==> src/rtl/disp_scan.sv <==
// disp_scan: time-multiplexed scanner for an eight-digit common-anode
// seven-segment display. Holds a CPU-written value and control word, and
// walks the digits at a fixed rate, driving the active-low anodes and the
// nibble for the downstream hex-to-segment decoder.
module disp_scan #(
  parameter int unsigned DIGITS   = 8,
  parameter int unsigned SCAN_DIV = 50000
) (
  input  logic              clk,
  input  logic              rst,
  input  logic              we,
  input  logic              addr,
  input  logic [31:0]       wdata,
  output logic [31:0]       rdata,
  output logic [3:0]        digit,
  output logic [DIGITS-1:0] an
);

  localparam int unsigned DivW = (SCAN_DIV > 1) ? $clog2(SCAN_DIV) : 1;
  localparam int unsigned IdxW = $clog2(DIGITS);
  localparam logic [DivW-1:0] DivLast = DivW'(SCAN_DIV - 1);

  logic [31:0]       data_q, data_d;
  logic [DIGITS-1:0] mask_q, mask_d;
  logic              lzb_q, lzb_d;
  logic [DivW-1:0]   div_q, div_d;
  logic [IdxW-1:0]   idx_q, idx_d;
  logic [3:0]        digit_q, digit_d;
  logic [DIGITS-1:0] an_q, an_d;

  logic [DIGITS-1:0] lead_zero;
  logic              upper_zero;
  logic              blank;

  // lead_zero[i] is set when nibbles i..top are all zero.
  always_comb begin
    upper_zero = 1'b1;
    lead_zero  = '0;
    for (int i = DIGITS - 1; i >= 0; i--) begin
      upper_zero   = upper_zero & (data_q[4*i +: 4] == 4'h0);
      lead_zero[i] = upper_zero;
    end
  end

  // Register writes and scan counter next-state; a write never disturbs the scan.
  always_comb begin
    data_d = data_q;
    mask_d = mask_q;
    lzb_d  = lzb_q;
    if (we) begin
      if (addr) begin
        mask_d = wdata[DIGITS-1:0];
        lzb_d  = wdata[8];
      end else begin
        data_d = wdata;
      end
    end
    div_d = div_q + 1'b1;
    idx_d = idx_q;
    if (div_q == DivLast) begin
      div_d = '0;
      idx_d = idx_q + 1'b1;
    end
  end

  // Output next-state from the current digit; digit 0 is exempt from blanking.
  always_comb begin
    blank   = ~mask_q[idx_q] | (lzb_q & (idx_q != '0) & lead_zero[idx_q]);
    digit_d = data_q[{idx_q, 2'b00} +: 4];
    an_d    = blank ? '1 : ~(DIGITS'(1) << idx_q);
  end

  // State and output registers; reset takes priority over a same-cycle write.
  always_ff @(posedge clk) begin
    if (rst) begin
      data_q  <= '0;
      mask_q  <= '1;
      lzb_q   <= 1'b0;
      div_q   <= '0;
      idx_q   <= '0;
      digit_q <= 4'h0;
      an_q    <= '1;
    end else begin
      data_q  <= data_d;
      mask_q  <= mask_d;
      lzb_q   <= lzb_d;
      div_q   <= div_d;
      idx_q   <= idx_d;
      digit_q <= digit_d;
      an_q    <= an_d;
    end
  end

  // Combinational readback; unused CTRL bits read as zero.
  always_comb begin
    rdata = addr ? {23'h0, lzb_q, mask_q} : data_q;
  end

  assign digit = digit_q;
  assign an    = an_q;

endmodule

==> config.mk <==
export PLATFORM = asap7
export DESIGN_NAME = disp_scan
export DESIGN_NICKNAME = d
export VERILOG_FILES = /design/src/rtl/disp_scan.sv
export SDC_FILE = /design/constraint.sdc
export NUM_CORES = 1
export LEC_CHECK = 0
export ABC_CLOCK_PERIOD_IN_PS = 320
export BUFFER_PORTS_ARGS = -buffer_cell BUFx3_ASAP7_75t_R
export CAP_MARGIN = 20
export CORE_ASPECT_RATIO = 0.5
export CORE_MARGIN = 2
export CORE_UTILIZATION = 30
export CORNER = TC
export CTS_CLUSTER_SIZE = 24
export DETAILED_ROUTE_END_ITERATION = 10
export SLEW_MARGIN = 20
export SYNTH_ARGS = -nofsm -noshare
export SYNTH_HDL_FRONTEND = slang
export SYNTH_SLANG_ARGS = --single-unit
==> constraint.sdc <==
# times in ps, capacitances in fF
create_clock -name clk -period 320 [get_ports clk]
set_input_delay 64 -clock clk [delete_from_list [all_inputs] [get_ports clk]]
set_output_delay 64 -clock clk [all_outputs]
set_load 1 [all_outputs]
==> asap7_excerpts/config.mk <==
# Excerpt of asap7/config.mk
# A value set with ?= is a default, which the design's own settings replace.
export DONT_USE_CELLS          = *x1p*_ASAP7* *xp*_ASAP7*
export DONT_USE_CELLS          += SDF* ICG*
export IO_PLACER_H             ?= M4
export IO_PLACER_V             ?= M5
export PLACE_DENSITY ?= 0.60
export MIN_ROUTING_LAYER       ?= M2
export MIN_CLK_ROUTING_LAYER   ?= M4
export MAX_ROUTING_LAYER       ?= M7
==> asap7_excerpts/tech.lef <==
# Excerpt of asap7/lef/asap7_tech_1x_201209.lef
LAYER M1
  TYPE ROUTING ;
  DIRECTION VERTICAL ;
  PITCH 0.036 ;
  WIDTH 0.018 ;
END M1
LAYER M2
  TYPE ROUTING ;
  DIRECTION HORIZONTAL ;
  WIDTH 0.018 ;
  PITCH 0.045 0.036 ;
END M2
LAYER M3
  TYPE ROUTING ;
  DIRECTION VERTICAL ;
  PITCH 0.036 ;
  WIDTH 0.018 ;
END M3
LAYER M4
  TYPE ROUTING ;
  DIRECTION HORIZONTAL ;
  PITCH 0.048 ;
  WIDTH 0.024 ;
END M4
LAYER M5
  TYPE ROUTING ;
  DIRECTION VERTICAL ;
  PITCH 0.048 ;
  WIDTH 0.024 ;
END M5
LAYER M6
  TYPE ROUTING ;
  DIRECTION HORIZONTAL ;
  PITCH 0.064 ;
  WIDTH 0.032 ;
END M6
LAYER M7
  TYPE ROUTING ;
  DIRECTION VERTICAL ;
  PITCH 0.064 ;
  WIDTH 0.032 ;
  TYPE ROUTING ;
  DIRECTION VERTICAL ;
END M7
# Excerpt of asap7/lef/asap7sc7p5t_28_R_1x_220121a.lef
SITE asap7sc7p5t
  CLASS CORE ;
  SIZE 0.054 BY 0.270 ;
END asap7sc7p5t
==> asap7_excerpts/setRC.tcl <==
# Excerpt of asap7/setRC.tcl
# kohm/um and fF/um, for estimates until the routed wires are extracted.
set_layer_rc -layer M2 -resistance 4.62311E-02 -capacitance 1.84542E-01
set_layer_rc -layer M3 -resistance 3.63251E-02 -capacitance 1.53955E-01
set_layer_rc -layer M4 -resistance 2.03083E-02 -capacitance 1.89434E-01
set_layer_rc -layer M5 -resistance 1.93005E-02 -capacitance 1.71593E-01
set_layer_rc -layer M6 -resistance 1.18619E-02 -capacitance 1.76146E-01
set_layer_rc -layer M7 -resistance 1.25311E-02 -capacitance 1.47030E-01
set_wire_rc -signal -resistance 3.23151E-02 -capacitance 1.73323E-01
set_wire_rc -clock -resistance 5.13971E-02 -capacitance 1.44549E-01
==> asap7_excerpts/cells.lib <==
/* Excerpt of the cell library that the flow read, with its values unchanged. It holds, for a
   selection of cell families, the type with the most instances after synthesis of run 1. Some cells
   of the worst setup path after layout of run 1 are included. Some of that path's arcs have their
   delay table, with only the index points near the path's slews and loads. Of an arc's conditions,
   only those that set its delay on the path are kept. Further tables are examples, with their first
   few index points only. All files have the units and conditions of the first. Other cells,
   attributes and tables are omitted. */
/* asap7/lib/NLDM/asap7sc7p5t_INVBUF_RVT_TT_nldm_220122.lib.gz */
library (asap7sc7p5t_INVBUF_RVT_TT_nldm_211120) {
  delay_model : table_lookup;
  capacitive_load_unit (1,ff);
  leakage_power_unit : "1pW";
  time_unit : "1ps";
  voltage_unit : "1V";
  nom_temperature : 25;
  nom_voltage : 0.7;
  operating_conditions (PVT_0P7V_25C) {
    process : 1;
    temperature : 25;
    voltage : 0.7;
  }
  cell (INVx1_ASAP7_75t_R) {
    area : 0.04374;
    leakage_power () {
      value : 51.1588;
    }
    pin (Y) {
      direction : output;
      function : "!A";
      max_capacitance : 46.08;
    }
    pin (A) {
      direction : input;
      capacitance : 0.619928;
    }
  }
}
/* asap7/lib/NLDM/asap7sc7p5t_OA_RVT_TT_nldm_211120.lib.gz */
library (asap7sc7p5t_OA_RVT_TT_nldm_211120) {
  cell (OA211x2_ASAP7_75t_R) {
    area : 0.11664;
    leakage_power () {
      value : 158.446;
    }
    pin (Y) {
      direction : output;
      function : "(A1 * B * C) + (A2 * B * C)";
      max_capacitance : 92.16;
    }
    pin (A1) {
      direction : input;
      capacitance : 0.488092;
    }
    pin (A2) {
      direction : input;
      capacitance : 0.516908;
    }
    pin (B) {
      direction : input;
      capacitance : 0.393812;
    }
    pin (C) {
      direction : input;
      capacitance : 0.404454;
    }
  }
}
/* asap7/lib/NLDM/asap7sc7p5t_SEQ_RVT_TT_nldm_220123.lib */
library (asap7sc7p5t_SEQ_RVT_TT_nldm_220123) {
  lu_table_template (delay_template_7x7) {
    variable_1 : input_net_transition;
    variable_2 : total_output_net_capacitance;
  }
  power_lut_template (passive_power_template_7x1) {
    variable_1 : input_transition_time;
  }
  cell (DFFHQNx1_ASAP7_75t_R) {
    area : 0.2916;
    leakage_power () {
      value : 229.737;
    }
    pin (QN) {
      direction : output;
      function : "IQN";
      max_capacitance : 46.08;
      timing () {
        related_pin : "CLK";
        timing_sense : non_unate;
        timing_type : rising_edge;
        cell_fall (delay_template_7x7) {
          index_1 ("10, 20, 40");
          index_2 ("1.44, 2.88");
          values ( \
            "52.3665, 60.6831", \
            "55.6394, 63.9543", \
            "61.2689, 69.5821" \
          );
        }
      }
    }
    pin (CLK) {
      direction : input;
      capacitance : 0.474736;
      internal_power () {
        when : "(!D * !QN)";
        fall_power (passive_power_template_7x1) {
          index_1 ("5, 10");
          values ( \
            "0.573837, 0.570405" \
          );
        }
      }
    }
    pin (D) {
      direction : input;
      capacitance : 0.558822;
    }
    ff (IQN,IQNN) {
      clocked_on : "CLK";
      next_state : "!D";
    }
  }
}
/* asap7/lib/NLDM/asap7sc7p5t_SIMPLE_RVT_TT_nldm_211120.lib.gz */
library (asap7sc7p5t_SIMPLE_RVT_TT_nldm_211120) {
  lu_table_template (delay_template_7x7_x1) {
    variable_1 : input_net_transition;
    variable_2 : total_output_net_capacitance;
  }
  cell (AND2x4_ASAP7_75t_R) {
    area : 0.1458;
    pin (Y) {
      direction : output;
      function : "(A * B)";
      max_capacitance : 184.32;
      timing () {
        related_pin : "B";
        timing_sense : positive_unate;
        timing_type : combinational;
        cell_rise (delay_template_7x7_x1) {
          index_1 ("5, 10, 20");
          index_2 ("2.88, 5.76, 11.52");
          values ( \
            "18.6756, 22.2682, 28.5449", \
            "20.1789, 23.7591, 30.0405", \
            "23.3771, 26.9482, 33.2286" \
          );
        }
      }
    }
    pin (A) {
      direction : input;
      capacitance : 1.02282;
    }
    pin (B) {
      direction : input;
      capacitance : 0.986417;
    }
  }
  cell (NAND2x1_ASAP7_75t_R) {
    area : 0.08748;
    leakage_power () {
      value : 91.2355;
    }
    pin (Y) {
      direction : output;
      function : "(!A) + (!B)";
      max_capacitance : 46.08;
    }
    pin (A) {
      direction : input;
      capacitance : 0.990183;
    }
    pin (B) {
      direction : input;
      capacitance : 0.990331;
    }
  }
  cell (OR4x1_ASAP7_75t_R) {
    area : 0.10206;
    pin (Y) {
      direction : output;
      function : "(A) + (B) + (C) + (D)";
      max_capacitance : 46.08;
      timing () {
        related_pin : "D";
        timing_sense : positive_unate;
        timing_type : combinational;
        cell_fall (delay_template_7x7_x1) {
          index_1 ("20, 40");
          index_2 ("0.72, 1.44, 2.88, 5.76");
          values ( \
            "39.549, 43.6281, 50.2253, 61.2706", \
            "42.9612, 47.0284, 53.5922, 64.6341" \
          );
        }
      }
    }
    pin (A) {
      direction : input;
      capacitance : 0.596175;
    }
    pin (B) {
      direction : input;
      capacitance : 0.551855;
    }
    pin (C) {
      direction : input;
      capacitance : 0.547777;
    }
    pin (D) {
      direction : input;
      capacitance : 0.567232;
    }
  }
  cell (OR5x1_ASAP7_75t_R) {
    area : 0.11664;
    pin (Y) {
      direction : output;
      function : "(A) + (B) + (C) + (D) + (E)";
      max_capacitance : 46.08;
      timing () {
        related_pin : "D";
        timing_sense : positive_unate;
        timing_type : combinational;
        cell_fall (delay_template_7x7_x1) {
          index_1 ("40, 80");
          index_2 ("0.72, 1.44");
          values ( \
            "51.3961, 55.9351", \
            "56.8545, 61.5112" \
          );
        }
      }
      timing () {
        related_pin : "E";
        timing_sense : positive_unate;
        timing_type : combinational;
        cell_fall (delay_template_7x7_x1) {
          index_1 ("20, 40");
          index_2 ("2.88, 5.76");
          values ( \
            "60.2208, 72.0801", \
            "63.4548, 75.3126" \
          );
        }
      }
    }
    pin (A) {
      direction : input;
      capacitance : 0.516661;
    }
    pin (B) {
      direction : input;
      capacitance : 0.469667;
    }
    pin (C) {
      direction : input;
      capacitance : 0.468006;
    }
    pin (D) {
      direction : input;
      capacitance : 0.468636;
    }
    pin (E) {
      direction : input;
      capacitance : 0.505944;
    }
  }
  cell (XOR2x2_ASAP7_75t_R) {
    area : 0.16038;
    pin (Y) {
      direction : output;
      function : "(A * !B) + (!A * B)";
      max_capacitance : 92.16;
      timing () {
        related_pin : "B";
        timing_sense : negative_unate;
        timing_type : combinational;
        when : "A";
        cell_rise (delay_template_7x7_x1) {
          index_1 ("20, 40");
          index_2 ("1.44, 2.88, 5.76");
          values ( \
            "37.7394, 41.5295, 48.0387", \
            "43.6157, 47.4716, 53.9766" \
          );
        }
      }
    }
    pin (A) {
      direction : input;
      capacitance : 0.920837;
    }
    pin (B) {
      direction : input;
      capacitance : 0.972031;
    }
  }
}
* Cells and area after synthesis of run 1, for the excerpt's cell types *
cells by type
  library cell                   number  total area (µm²)
  DFFHQNx1                       72      20.995
  NAND2x1                        59      5.161
  OA211x2                        43      5.016
  INVx1                          38      1.662
  OR4x1                          15      1.531
  OR5x1                          4       0.467
  XOR2x2                         2       0.321
  AND2x4                         1       0.146
  types not in the excerpt (16)  172     15.717
  total                          406     51.015

* Cell delays on the worst setup path of the routed design of run 1 *
Loads are pin plus wire capacitance. Wire resistance can move a delay away from a plain table lookup.

start of the path
  kind = reg-to-reg
  launch clock arrival = 62.2 ps

arcs
  library cell  timing arc  edges         input wire delay (ps)  input slew (ps)  load (fF)  arc delay (ps)  arrival at the output (ps)
  DFFHQNx1      CLK to QN   rise to fall  0.0                    23.3             2.19       60.9            123.1
  OR5x1         E to Y      fall to fall  0.1                    30.9             4.34       67.8            191.0
  OR5x1         D to Y      fall to fall  0.4                    43.2             1.31       55.5            246.9
  OR4x1         D to Y      fall to fall  0.1                    20.8             1.69       44.9            291.9
  XOR2x2        B to Y      fall to rise  0.1                    21.4             1.02       37.0            329.0
  AND2x4        B to Y      rise to rise  0.0                    10.8             0.73       17.8            346.8

end of the path
  arrival time = 346.9 ps
  data required time = 371.3 ps
  slack = 24.4 ps

==> results of run 1 <==
==> state kept, by name, summed over array words and instances (netlist names) <==
signal,cells
mask_q,8
lzb_q,1
div_q,16
digit,4
idx_q,3
data_q,32
an,8
==> layout make-up <==
cell class,count,area (um^2)
clock inverters,3,0.219
inverters,38,1.66
multi-input cells,270,26.5
clock buffers,13,1.79
repair buffers,94,8.34
flip-flops and latches,72,21.0
fillers,827,102
well taps,66,1.92
==> cell families after synthesis <==
group	Yosys count	share of synthesized area, %
buffers and inverters	64	6.97
XOR/XNOR	3	0.943
AO/OA/AOI/OAI	101	21.4
AND/OR/NAND/NOR	166	29.5
flip-flops	72	41.2
==> worst max-delay path, cell delays in order, from the launching register on <==
cell and delay [ps]:
DFFHQNx1 61, OR5x1 68, OR5x1 56, OR4x1 45
XOR2x2 37, AND2x4 18
==> per-layer routing <==
layer	wire (um)	part of all wire [%]
M3	560	44
M5	90	7.1
M2	512	40
M6	0	0
M4	101	8.0
M7	0	0
==> layout by cell type (no fill, tap or decap), types with 4 or more instances in the layout <==
cell type / count
AND2x2: 9
AND3x1: 21
AND4x1: 4
AO21x1: 31
BUFx3: 92
BUFx4: 9
DFFHQNx1: 72
INVx1: 38
NAND2x1: 59
NOR2x1: 24
OA211x2: 43
OA21x2: 15
OAI21x1: 4
OR2x2: 14
OR3x1: 12
OR4x1: 15
OR5x1: 4
==> where the power goes <==
group | switching (mW) | total [mW] | internal [mW] | leakage, nW
registers | 0.0132 | 0.291 | 0.278 | 15.9
logic | 0.0355 | 0.0854 | 0.0498 | 39.8
clock network | 0.0983 | 0.208 | 0.110 | 2.60
total | 0.147 | 0.584 | 0.437 | 58.3
==> worst paths after layout <==
| check | slack (ps) | endpoint | from | cells after the start |
|---|---|---|---|---|
| max | 24 | div_q[15] | div_q[4] | 5 |
| min reg2reg | 69 | div_q[2] | div_q[2] | 2 |
| min | 22 | digit[2] | rst | 2 |
| max reg2reg | 24 | div_q[15] | div_q[4] | 5 |
==> stage by stage <==
step,cell area (um^2),power [mW]
after floorplan,51.0,0.357
after global placement,59.4,0.388
after detailed placement,59.4,0.388
after CTS,61.4,0.587
after global routing,61.4,0.601
final,61.4,0.584
==> results.md, run 1 <==
- Netlist cell types: 24
- Fraction of layout cells with a size suffix above 1: 40.4%
- Grt M2 use: 11.0%
- Post-place setup slack: 24.3 ps
- Max-Cap Viols: 0
- Clock skew: 4.29 ps
- RSZ-0062 raised after global routing: false
- Ys async rst share: 0%
- Hold Buf Count CTS: 0
- Grt peak-use layer: M2
- Cells after synthesis: 406
- Top post-synthesis cells by area: DFFHQNx1 41%, NAND2x1 10%, OA211x2 9.8%
- Gr usage total: 5.10%
- Final Max Slew Viols: 0
- Fin Setup TNS: 0 ps
- P per Cell Area: 9520 nW/um^2
- TritonCTS clock tree: built
- Drt drc: 0
- CP required: 371 ps
- Final HPWL DP: 964 um
- Initial DRT Pass Iterations: 3
- Synth cell count leaders: 72 x DFFHQNx1, 59 x NAND2x1, 43 x OA211x2
- Placed cells: 540
- Final Hold Viols: 0
- Worst VDD drop: 2.85 mV
- Status: completed
- CTS-repair resized insts: 0
- Vias in the first global route: 3641
- Max Fclk: 3380 MHz
- Worst slew pin tran: 157 ps
- Initial Util: 31.2%
- Die Wd: 22.4 um
- Final Util: 37.5%
- First-pass GRT wire length: 1940 um
- Fin Hold WS: 22.3 ps
- Area Growth Syn to Fin: 20.3%
- Worst setup EP type: register
- Worst-path clk slew: 24 ps
- Final setup margin: 24.4 ps
- Inserted Diodes: 0
- Core Area: 164 um^2
- Kind of critical path: reg -> reg
- Via count: 3882
- Level count of the clock H-tree: 3
- Clk root buf: BUFx4
- Post-synth top area share: 41.2%
- IO Pins: 80
- Global route overflow: 0
- Setup bufs post-CTS: 0
- Die Area: 297 um^2
- ANT nets after route: 0
- Hold crit path type: in -> reg
- Yosys warnings: 1
- Crit path arrival time: 347 ps
- Vias per std cell: 6.98
- Syn nets: 442
- Main flop type after synthesis: DFFHQNx1
- Clock period minus worst slack: 296 ps
- DRT iter0 DRCs: 95
- Largest net degree at the start of global routing: 28
- Leakage: 58.3 nW
- Max-Slew Margin vs Limit: 51.0%
- Startpoint Class: register
- Syn Area/Cell: 0.126 um^2
- WL/cell: 2.28 um
- Post-layout net count: 521
- # port buffers: 79
- Final setup fails: 0
- Largest area contributor in the netlist: DFFHQNx1
- GR Layer Usage M4: 2.29%
- Num rows: 33
- Final Cycle Share: 92.4%
- Most used standard cell by instance count after synthesis: DFFHQNx1
- Clock sink count: 72
- Max Buffers Root-to-Sink: 2
- M3 usage: 9.39%
- Placer's final routability congestion estimate: 0.558
- Number of CTS-inserted buffers: 9
- Sequential share of the synthesized area: 41.2%
- CP max FO: 6
- Worst skew pair latency: 64 ps
- Post-synthesis register bit count: 72
- Final non-filler cell total: 556
- Mapped cell area: 51.0 um^2
- Final wirelength: 1270 um
- Die Height: 13.2 um
Note: power is estimated with default switching activity, not from simulation.
==> run 2, diff against run 1 <==
- ABC_CLOCK_PERIOD_IN_PS: 320 -> 363
- SLEW_MARGIN: 20 -> 10
- clock period: 320 -> 363 ps (I/O delays scaled with it)
==> run 2 against run 1 <==
- clock power rose by 5%
- largest power group unchanged
- critical path depth unchanged
- critical endpoint unchanged
- maximum frequency is 6.4% lower
- sequential share of layout area about the same
==> results.md, run 2 (same netlist as run 1, synthesis figures left out) <==
- Max Buffers Root-to-Sink: 2 (unchanged)
- Global route overflow: 0 (unchanged)
- Final setup margin: 47.2 ps (+22.9 ps)
- Fin Hold WS: 31.0 ps (+8.66 ps)
- IO Pins: 80 (unchanged)
- First-pass GRT wire length: 1900 um (-2.1%)
- Max-Cap Viols: 0 (unchanged)
- Multi-input logic area: 26.5 um^2 (unchanged)
- Fraction of layout cells with a size suffix above 1: 39.9% (-0.49 points)
- TritonCTS clock tree: built
- DRT iter0 DRCs: 84 (-12%)
- Crit path arrival time: 368 ps (+21 ps)
- Max reg flops: 32 (unchanged)
- Clk root buf: BUFx4
- Worst skew pair latency: 64 ps (about the same)
- Post-layout net count: 517 (-0.77%)
- Final setup fails: 0 (unchanged)
- Num rows: 33 (unchanged)
- Final non-filler cell total: 552 (-0.72%)
- Vias per std cell: 7.10 (+1.6%)
- P per Cell Area: 8930 nW/um^2 (-6.2%)
- Die Area: 297 um^2 (unchanged)
- FF+latch area: 21.0 um^2 (unchanged)
- Area Growth Syn to Fin: 20.5% (about the same)
- WL/cell: 2.25 um (-1.2%)
- Placer's final routability congestion estimate: 0.548 (-1.8%)
- Biggest regs: data_q x32, div_q x16
- Final Cell Area: 61.5 um^2 (about the same)
- Area post-placement: 59.0 um^2 (-0.69%)
- Gr usage total: 4.96% (-0.14 points)
- Slowest CP cell: DFFHQNx1
- CTS-repair resized insts: 0 (unchanged)
- Max-Slew Margin vs Limit: 66.0% (+15 points)
- Kind of critical path: reg -> reg
- Leading cell type in the layout, fill and taps excluded: BUFx3
- CP max FO: 6 (unchanged)
- Final Hold Viols: 0 (unchanged)
- Level count of the clock H-tree: 3 (unchanged)
- Vias in the first global route: 3602 (-1.1%)
- Worst VDD drop: 2.33 mV (-18%)
- Hold Buf Count CTS: 0 (unchanged)
- # port buffers: 79 (unchanged)
- Max Fclk: 3170 MHz (-6.4%)
- Setup bufs post-CTS: 0 (unchanged)
- Worst-path cell chain: OR5x1, OR5x1, OR4x1, XOR2x2, AND2x4
- Final HPWL DP: 945 um (-2.0%)
- Startpoint Class: register
- Via count: 3917 (+0.90%)
- Final Cycle Share: 87.0% (-5.4 points)
- Worst-path clk slew: 24 ps (about the same)
- Final Max Slew Viols: 0 (unchanged)
- Die Wd: 22.4 um (unchanged)
- Worst setup EP type: register
- Number of CTS-inserted buffers: 9 (unchanged)
- Placed cells: 536 (-0.74%)
- Fin Setup TNS: 0 ps (unchanged)
- Clock skew: 4.23 ps (-0.0600 ps)
- Critical Path Max Stage Delay: 71 ps (+3 ps)
- Drt drc: 0 (unchanged)
- Largest net degree at the start of global routing: 38 (+36%)
- ANT nets after route: 0 (unchanged)
- Clock period minus worst slack: 316 ps (+20.1 ps)
- Core Area: 164 um^2 (unchanged)
- Initial Util: 31.2% (unchanged)
- Worst slew pin tran: 109 ps (-47.8 ps)
- Die Height: 13.2 um (unchanged)
- Post-place setup slack: 50.2 ps (+26.0 ps)
- Initial DRT Pass Iterations: 4 (+1)
- Final wirelength: 1240 um (-1.9%)
- Hold crit path type: in -> reg
- Leakage: 58.3 nW (about the same)
- Critical path's top delay family: simple AND/OR/NAND/NOR gates
- CP Buf/Inv Count: 0 (unchanged)
- Clock sink count: 72 (unchanged)
- Biggest register: data_q
- Inserted Diodes: 0 (unchanged)
- Most frequent cells in the layout: 89 x BUFx3, 72 x DFFHQNx1, 59 x NAND2x1
- Status: completed
- Critical Path Most Common Cell: OR5x1
- Fillers: 822 (-0.60%)
- CP required: 415 ps (+44 ps)
- RSZ-0062 raised after global routing: false
[run 2: cell types whose count changed in the layout (fill, tap and decap cells not counted), sizes merged]
cell,before,now
BUF,107,103
[run 2: where the power goes]
| group | internal [mW] | switching [mW] |
|---|---|---|
| Clock | 0.127 | 0.0910 |
| Combinational | 0.0432 | 0.0304 |
| Sequential | 0.245 | 0.0124 |
| Total | 0.415 | 0.134 |
[run 2: path summary, 6_finish.rpt]
kind | from | to | slack [ps] | cells past startpoint
min reg2reg | div_q[3] | div_q[3] | 69 | 2
max reg2reg | div_q[0] | div_q[15] | 47 | 5
min | rst | digit[2] | 31 | 2
max | div_q[0] | div_q[15] | 47 | 5
[run 2: cell type report]
type	instances	area share [%]
Multi-Input combinational cell	270	43.1
Sequential cell	72	34.2
Timing Repair Buffer	90	12.9
Clock buffer	13	3.58
Tap cell	66	3.13
Inverter	38	2.70
Clock inverter	3	0.451
[run 2: stage by stage]
| stage | utilization [%] | total power [mW] |
|---|---|---|
| 4_1_cts | 37.6 | 0.551 |
| 3_5_place_dp | 36.1 | 0.341 |
| 3_3_place_gp | 36.1 | 0.341 |
| 6_report | 37.6 | 0.549 |
| 5_1_grt | 37.6 | 0.562 |
| 2_1_floorplan | - | 0.315 |
[run 2: worst reg2reg max path, stage delays in order (launching register included)]
cell and delay, ps:
DFFHQNx1 71, OR5x1 64, OR5x1 67, OR4x1 49, XOR2x2 37, AND2x4 18
[run 2: metal layers]
metal  up-vias  track usage [%]  routed length [um]
M7           -                0                   0
M3         193             9.39                 580
M5           0             2.15                  78
M2        2093             10.6                 495
M1        1552                -                   -
M4          79             2.16                  87
M6           0                0                   0
==> run 3, diff against run 2 <==
- SETUP_SLACK_MARGIN: unset -> 50.0
==> run 3 against run 2 <==
- wire length barely moved
- critical path depth stayed put
- count of clock-buffer cells in the layout stayed put
- maximum frequency increased by 4.2%
- utilization grew 0.16 points
- worst setup slack gained 13 ps
- die area stayed put
- global-route usage is essentially flat
- hold slack got worse by 0.58 ps
- largest power group unchanged
- highest routed layer unchanged
==> results.md, run 3 (same netlist as run 1, synthesis figures left out) <==
- RSZ-0062 raised after global routing: false
- FF-to-FF setup slack: 60 ps (+13 ps)
- Startpoint Class: register
- Clock period minus worst slack: 303 ps (-12.7 ps)
- Final Max Slew Viols: 0 (unchanged)
- CP startpoint: div_q[4]
- IO Pins: 80 (unchanged)
- ANT nets after route: 0 (unchanged)
- DRT iter0 DRCs: 108 (+29%)
- Final HPWL DP: 945 um (unchanged)
- Gr usage total: 4.97% (about the same)
- Max reg flops: 32 (unchanged)
- CTS-repair resized insts: 0 (unchanged)
- Most frequent cells in the layout: 92 x BUFx3, 72 x DFFHQNx1, 59 x NAND2x1
- # port buffers: 79 (unchanged)
- Final setup fails: 0 (unchanged)
- Biggest register: data_q
- Fraction of layout cells with a size suffix above 1: 40.3% (+0.37 points)
- Post-layout net count: 520 (+0.58%)
- Area Growth Syn to Fin: 21.0%
- Largest net degree at the start of global routing: 38 (unchanged)
- P per Cell Area: 8900 nW/um^2 (-0.31%)
- Hold crit path type: in -> reg
- RR Startpoint: div_q[4]
- CP max FO: 5 (-1)
- Global route overflow: 0 (unchanged)
- Vias per std cell: 7.06 (-0.49%)
- WL/cell: 2.24 um (-0.46%)
- Worst setup EP type: register
- Final Hold Viols: 0 (unchanged)
- Clock skew: 4.03 ps (-0.193 ps)
- Drt drc: 0 (unchanged)
- Worst skew pair latency: 64 ps (about the same)
- Biggest regs: data_q x32, div_q x16
- Max-Slew Margin vs Limit: 65.9% (about the same)
- Multi-input logic area: 26.5 um^2 (unchanged)
- Kind of critical path: reg -> reg
- Worst-path clk slew: 24 ps (about the same)
- Fillers: 826 (+0.49%)
- Max Fclk: 3300 MHz (+4.2%)
- Final wirelength: 1240 um (about the same)
- Initial Util: 31.2% (unchanged)
- Final Cycle Share: 83.5% (-3.5 points)
- Worst VDD drop: 2.33 mV (about the same)
- Worst slew pin tran: 109 ps (+0.172 ps)
- Core Area: 164 um^2 (unchanged)
- Crit path arrival time: 355 ps (-13 ps)
- Inserted Diodes: 0 (unchanged)
- Vias in the first global route: 3608 (+0.17%)
- TritonCTS clock tree: built
- Placer's final routability congestion estimate: 0.548 (unchanged)
- Fin Setup TNS: 0 ps (unchanged)
- Die Wd: 22.4 um (unchanged)
- Die Area: 297 um^2 (unchanged)
- Level count of the clock H-tree: 3 (unchanged)
- Max Buffers Root-to-Sink: 2 (unchanged)
- Number of CTS-inserted buffers: 9 (unchanged)
- Leading cell type in the layout, fill and taps excluded: BUFx3
- FF+latch area: 21.0 um^2 (unchanged)
- Final Util: 37.7% (+0.16 points)
- Critical Path Sink: div_q[15]
- Leakage: 58.7 nW (+0.80%)
- Cells on worst reg2reg path: 5 (unchanged)
- Initial DRT Pass Iterations: 4 (unchanged)
- Num rows: 33 (unchanged)
- First-pass GRT wire length: 1900 um (about the same)
- Die Height: 13.2 um (unchanged)
- Max-Cap Viols: 0 (unchanged)
- FF-to-FF End: div_q[15]
- Clk root buf: BUFx4
- Clock sink count: 72 (unchanged)
- Status: completed
- CP required: 415 ps (about the same)
- Via count: 3919 (+0.051%)
[run 3: through the flow]
stage	total power, mW	instance area (um^2)	hold slack (ps)	std cells	worst slack, ps
floorplan	0.315	51.0	66.5	406	63.3
global placement	0.341	59.0	68.5	536	55.2
detailed placement	0.341	59.0	69.0	536	50.2
CTS	0.552	61.5	29.9	553	52.1
global route	0.563	61.7	28.3	555	53.4
finish	0.549	61.7	30.4	555	60.0
[run 3: repair_timing]
action                                  CTS  global route
setup buffers                             1             2
pin swaps                                 1             1
endpoints found under the setup margin    1             1
hold buffers                              0             0
[run 3: power by group]
group	switching, mW	internal, mW
Sequential	0.0120	0.245
Clock	0.0908	0.127
Combinational	0.0310	0.0439
Total	0.134	0.415
[run 3: layout make-up]
cell class,count,share of cell area [%]
Clock inverter,3,0.449
Multi-Input combinational cell,270,42.9
Tap cell,66,3.12
Clock buffer,13,3.57
Inverter,38,2.69
Sequential cell,72,34.0
Timing Repair Buffer,93,13.3
[run 3: layer usage]
layer | routed length (um) | track usage (%) | up-vias
M7 | 0 | 0 | -
M6 | 0 | 0 | 0
M5 | 78 | 2.14 | 0
M4 | 85 | 2.14 | 79
M3 | 581 | 9.41 | 180
M2 | 497 | 10.7 | 2102
M1 | - | - | 1558
[run 3: how the worst min path moves through the flow]
stage               startpoint       end  slack (ps)  cells past startpoint
floorplan            data_q[1]  digit[1]          67                      2
global placement      div_q[0]  div_q[0]          68                      1
detailed placement    div_q[3]  div_q[3]          69                      2
CTS                        rst  digit[2]          30                      2
global route               rst  digit[2]          28                      2
finish                     rst  digit[2]          30                      2
[run 3: critical path: stages, from the launching register on]
cell and delay (ps):
DFFHQNx1 62, OR5x1 61, OR5x1 65, OR4x1 48, XOR2x2 37, AND2x4 18
